$ cat config.mk
export PLATFORM = ihp-sg13g2
export DESIGN_NAME = decode_stage
export DESIGN_NICKNAME = d
export VERILOG_FILES = /design/src/rtl/decode_stage.sv
export SDC_FILE = /design/constraint.sdc
export NUM_CORES = 2
export LEC_CHECK = 0
export ABC_AREA = 0
export BUFFER_PORTS_ARGS = -buffer_cell sg13g2_buf_2
export CORE_MARGIN = 20
export CORE_UTILIZATION = 56
export DETAILED_ROUTE_END_ITERATION = 8
export PLACE_DENSITY = 0.76
export SYNTH_ARGS = -nofsm -noshare
export SYNTH_HDL_FRONTEND = slang
export SYNTH_SLANG_ARGS = --single-unit
$ cat constraint.sdc
create_clock -name clk -period 1.2 [get_ports clk]
set_input_delay 0.24 -clock clk [delete_from_list [all_inputs] [get_ports clk]]
set_output_delay 0.24 -clock clk [all_outputs]
set_load 0.02 [all_outputs]
$ cat src/rtl/decode_stage.sv
// Registered decode stage with integrated register file and valid/ready handshake.
// Optional macro DECODE_BYPASS_EN forwards same-cycle write-back data into the operands.
module decode_stage #(
  parameter int unsigned XLEN     = 32,
  parameter int unsigned NUM_REGS = 32
) (
  input  logic            clk,
  input  logic            rst,
  input  logic            in_valid,
  output logic            in_ready,
  input  logic [31:0]     instr,
  input  logic            flush,
  input  logic            wb_en,
  input  logic [4:0]      wb_addr,
  input  logic [XLEN-1:0] wb_data,
  output logic            out_valid,
  input  logic            out_ready,
  output logic [XLEN-1:0] operand_1,
  output logic [XLEN-1:0] operand_2,
  output logic [XLEN-1:0] immediate_value,
  output logic [4:0]      destination_reg,
  output logic [3:0]      alu_control,
  output logic            reg_write,
  output logic            illegal
);

  localparam logic [5:0] NumRegsW = 6'(NUM_REGS);

  // Register 0 and addresses beyond NUM_REGS are hard-wired to zero.
  function automatic logic addr_ok(input logic [4:0] a);
    return (a != 5'd0) && ({1'b0, a} < NumRegsW);
  endfunction

  logic [5:0]      opcode;
  logic [4:0]      rs, rt, rd;
  logic [15:0]     imm;
  logic            accept;
  logic [XLEN-1:0] rf_q [32];
  logic [XLEN-1:0] rd_rs, rd_rt;
  logic [3:0]      dec_alu;
  logic [4:0]      dec_dst;
  logic [XLEN-1:0] dec_imm;
  logic            dec_rw, dec_ill;

  logic            valid_q;
  logic [XLEN-1:0] op1_q, op2_q, imm_q;
  logic [4:0]      dst_q;
  logic [3:0]      alu_q;
  logic            rw_q, ill_q;

  assign opcode = instr[31:26];
  assign rs     = instr[25:21];
  assign rt     = instr[20:16];
  assign rd     = instr[15:11];
  assign imm    = instr[15:0];

  assign in_ready = !valid_q || out_ready;
  assign accept   = in_valid && in_ready;

  always_ff @(posedge clk) begin
    if (rst) begin
      for (int i = 0; i < 32; i++) rf_q[i] <= '0;
    end else if (wb_en && addr_ok(wb_addr)) begin
      rf_q[wb_addr] <= wb_data;
    end
  end

  always_comb begin
    rd_rs = addr_ok(rs) ? rf_q[rs] : '0;
    rd_rt = addr_ok(rt) ? rf_q[rt] : '0;
`ifdef DECODE_BYPASS_EN
    if (wb_en && addr_ok(wb_addr) && (wb_addr == rs)) rd_rs = wb_data;
    if (wb_en && addr_ok(wb_addr) && (wb_addr == rt)) rd_rt = wb_data;
`endif
  end

  always_comb begin
    dec_alu = 4'd0;
    dec_dst = 5'd0;
    dec_imm = '0;
    dec_rw  = 1'b0;
    dec_ill = 1'b0;
    case (opcode)
      6'b000000: begin
        dec_alu = 4'b0001;
        dec_dst = rd;
        dec_rw  = 1'b1;
      end
      6'b000001: begin
        dec_alu = 4'b0010;
        dec_dst = rt;
        dec_imm = {{(XLEN-16){imm[15]}}, imm};
        dec_rw  = 1'b1;
      end
      6'b000010: begin
        dec_imm = {{(XLEN-16){imm[15]}}, imm};
      end
      default: dec_ill = 1'b1;
    endcase
  end

  // Flush drops both the held bundle and anything accepted this cycle; fields keep old values.
  always_ff @(posedge clk) begin
    if (rst) begin
      valid_q <= 1'b0;
      op1_q   <= '0;
      op2_q   <= '0;
      imm_q   <= '0;
      dst_q   <= '0;
      alu_q   <= '0;
      rw_q    <= 1'b0;
      ill_q   <= 1'b0;
    end else if (flush) begin
      valid_q <= 1'b0;
    end else if (accept) begin
      valid_q <= 1'b1;
      op1_q   <= rd_rs;
      op2_q   <= rd_rt;
      imm_q   <= dec_imm;
      dst_q   <= dec_dst;
      alu_q   <= dec_alu;
      rw_q    <= dec_rw;
      ill_q   <= dec_ill;
    end else if (out_ready) begin
      valid_q <= 1'b0;
    end
  end

  assign out_valid       = valid_q;
  assign operand_1       = op1_q;
  assign operand_2       = op2_q;
  assign immediate_value = imm_q;
  assign destination_reg = dst_q;
  assign alu_control     = alu_q;
  assign reg_write       = rw_q;
  assign illegal         = ill_q;

endmodule

==> summary.md <==
| Metric | Value |
|---|---|
| Setup Slack @ Placement | -757 ps |
| Syn. warnings | 1 |
| Leak pwr | a little over 5000 nW |
| Worst-Skew Late Latency | 430 ps |
| Fmax | about 740 MHz |
| Die area | approximately 0.25 mm2 |
| CP Depth | 9 |
| Critical Path RT | ~1500 ps |
| Setup TNS | -4340 ps |
| Layout cell share with drive strength beyond 1 | 15.8% |
| CP delay by family, top | compound AO/OA/AOI/OAI gates |
| CP Buf/Inv Count | 5 |
| Critical R2R Capture | operand_1[1] |
| Reg2reg setup slack | -110 ps |
| Placed insts | between 8,000 and 9,000 |
| First-pass GRT wire length | ~480,000 um |
| Library cells used by synthesis | 37 |
| CTS tree | done |
| Synth Register Bits | approximately 1,100 |
| Overall routing resource usage | between 10% and 20% |
| CTS Buf Count | roughly 190 |
| HP Start | wb_data[28] |
| Final hold violations | 0 |
| Grt total ovfl | 0 |
| Power density cells | between 600 and 700 mW/mm2 |
| Status | finished, violations left |
| Cells on worst reg2reg path | 9 |
| Max-Cap Viols | 0 |
| CP Max Fanout | 6 |
| Sinks on Clock Net | around 1,100 |
| Cell Area, Synth | ~0.12 mm2 |
| WHS | ~90 ps |
| Cell Rows | 120 |
| VDD IR max | around 27,000 uV |
| Drt pass-1 iters | 5 |
| Die X | between 400 and 500 um |
| Non-Filler Instances | about 8,600 |
| Largest Register | rf_q |
| Max clock buf depth | 4 |
| Max transition margin | approximately 84% |
| Register area share after synthesis | between 40% and 50% |
| Vias | approximately 59,000 |
| H-tree lvl count | 5 |
| Core Util, Final | 71.3% |
| Final setup margin | -146 ps |
| Starting Density | a little under three fifths |
| CP peak stage delay | around 370 ps |
| I/O pins | between 150 and 200 |
| Hold-critical path depth | 3 |
| Least-Margin Pin Slew | between 400 and 500 ps |
| Drt wl/cell | ~40 um |
| Commonest non-fill, non-tap cell in the layout | o21ai_1 |
| Tot Pwr | roughly 92 mW |
| Slew Viols, Final | 0 |
| Syn avg cell area | ~19 um2 |
| Total wire length | 343,000 um |
| Max-fanout violation count | 1 |
| Worst path slowest cell | a221oi_1 |
| CP Launch Type | input pin |
| DP HPWL | 262,000 um |
| Dpl cell area | between 0.1 and 0.15 mm2 |
| Post-DRT Antenna Nets | 0 |
| CTS root buf | buf_16 |
| Design area | 0.148 mm2 |
| Die Ht | roughly 500 um |
| Critical Setup Path Class | in2reg |
| CP arrival | 1620 ps |
| Endpoints failing setup | 81 |
| Most frequent cells in the layout | o21ai_1, tiehi, nand2_1, nand2b_1, dfrbpq_1 |
| Clk_skew | slightly below 20 ps |
| DRT iter0 DRCs | about 6,000 |
| Area delta synth->final | 25.6% |
| Critical-path cell list | buf_4, buf_16, buf_1, nor2_2, buf_8, buf_4, a221oi_1, o21ai_1, o21ai_1 |
| Unrepaired setup endpoints after global routing | yes |
| RD Place Congestion | 0.602 |
| Vias in the first global route | about 55,000 |
| Initial antenna violation count | 5 |
| Clock-pin transition on the worst setup and hold timing paths | approximately 30 ps |
| Largest net degree at the start of global routing | 17 |
| Worst r2r src | out_valid |
| HP Class | in2reg |
| Max FFs per register | approximately 990 |
| Hold Crit Endpoint | rf_q[9][28] |
| Cells after Synth | around 6,400 |
| Period utilization | 112% |
| Tap cells | 0 |
| Port Buffer Count | 181 |
| CP endpoint kind | flip-flop |
| Final net count | between 8,000 and 9,000 |
| Drc violations | 0 |
| Post-layout minimum cycle time | around 1300 ps |
| Failing checks | fanout limit, setup timing |
| Vias per std cell | roughly 6.8 |
| Core Footprint | ~0.21 mm2 |
## how the worst max path moves through the flow
stage / from / endpoint
finish: instr[18] / operand_2[31]
floorplan: rst / rf_q[3][20]
detailed placement: instr[18] / operand_2[31]
global placement: instr[18] / operand_2[31]
global route: rf_q[3][31] / operand_2[31]
CTS: out_valid / in_ready
## Yosys cell counts, drive strengths merged
cell,number,area (um2)
mux2,190,3450
and2,16,149
o21ai,1128,10200
a221oi,71,1030
and4,3,43.5
nand2b,1071,9730
nor2,108,831
nor2b,21,205
xnor2,1,14.5
a21oi,37,336
nor3,13,132
dfrbpq,1082,53000
tielo,1,7.26
nor4,3,32.7
nand4,49,533
or2,6,54.4
and3,7,88.9
nand3,38,345
buf,736,12200
nand3b,1,12.7
a21o,19,241
a22oi,203,2200
nand2,1150,8530
inv,18,105
tiehi,1,7.26
mux4,384,14600
## worst register-to-register path, delay by kind of cell (launching register included)
| family | cells | stage delay (ps) |
|---|---|---|
| buffers and inverters | 4 | 400 |
| flip-flops | 1 | 190 |
| AND/OR/NAND/NOR | 5 | 600 |
## cell type report
class	instances	area, um2
multi-input combinational	4519	53100
inverter	18	114
tie	1084	7870
antenna	3	16.3
sequential	1082	53000
fill	8574	59800
timing repair buffer	1739	25500
clock buffer	194	8800
## power by group
group	internal [mW]	switching (mW)	total (mW)
Combinational	3.88	3.58	7.46
Sequential	49.3	0.199	49.5
Clock	23.5	12.0	35.5
## cells by family after synthesis
logic type,after synthesis,share of synthesized area (%)
muxes,574,15.3
AOI/OAI and AO/OA,1458,11.9
other,2,0.0123
buffers and inverters,754,10.4
and+or+nand+nor,2486,17.5
xor gates and xnor gates,1,0.0123
DFF,1082,44.9
## repair_timing
action	4_1_cts	5_1_grt
hold buffers	47	2
pin swaps	28	56
setup buffers	22	26
gates resized for setup	114	82
endpoints found under the hold margin	79	2
setup endpoints to repair	104	98
## per-layer routing
layer   vias to the layer above  GRT usage, %  wire length (um)
Metal5                        -         0.247              2450
Metal1                    26890             -                 -
Metal4                      130          2.39             35800
Metal2                    27710          39.2            154000
Metal3                     4170          27.4            151000
(Power assumes the default switching activity.)
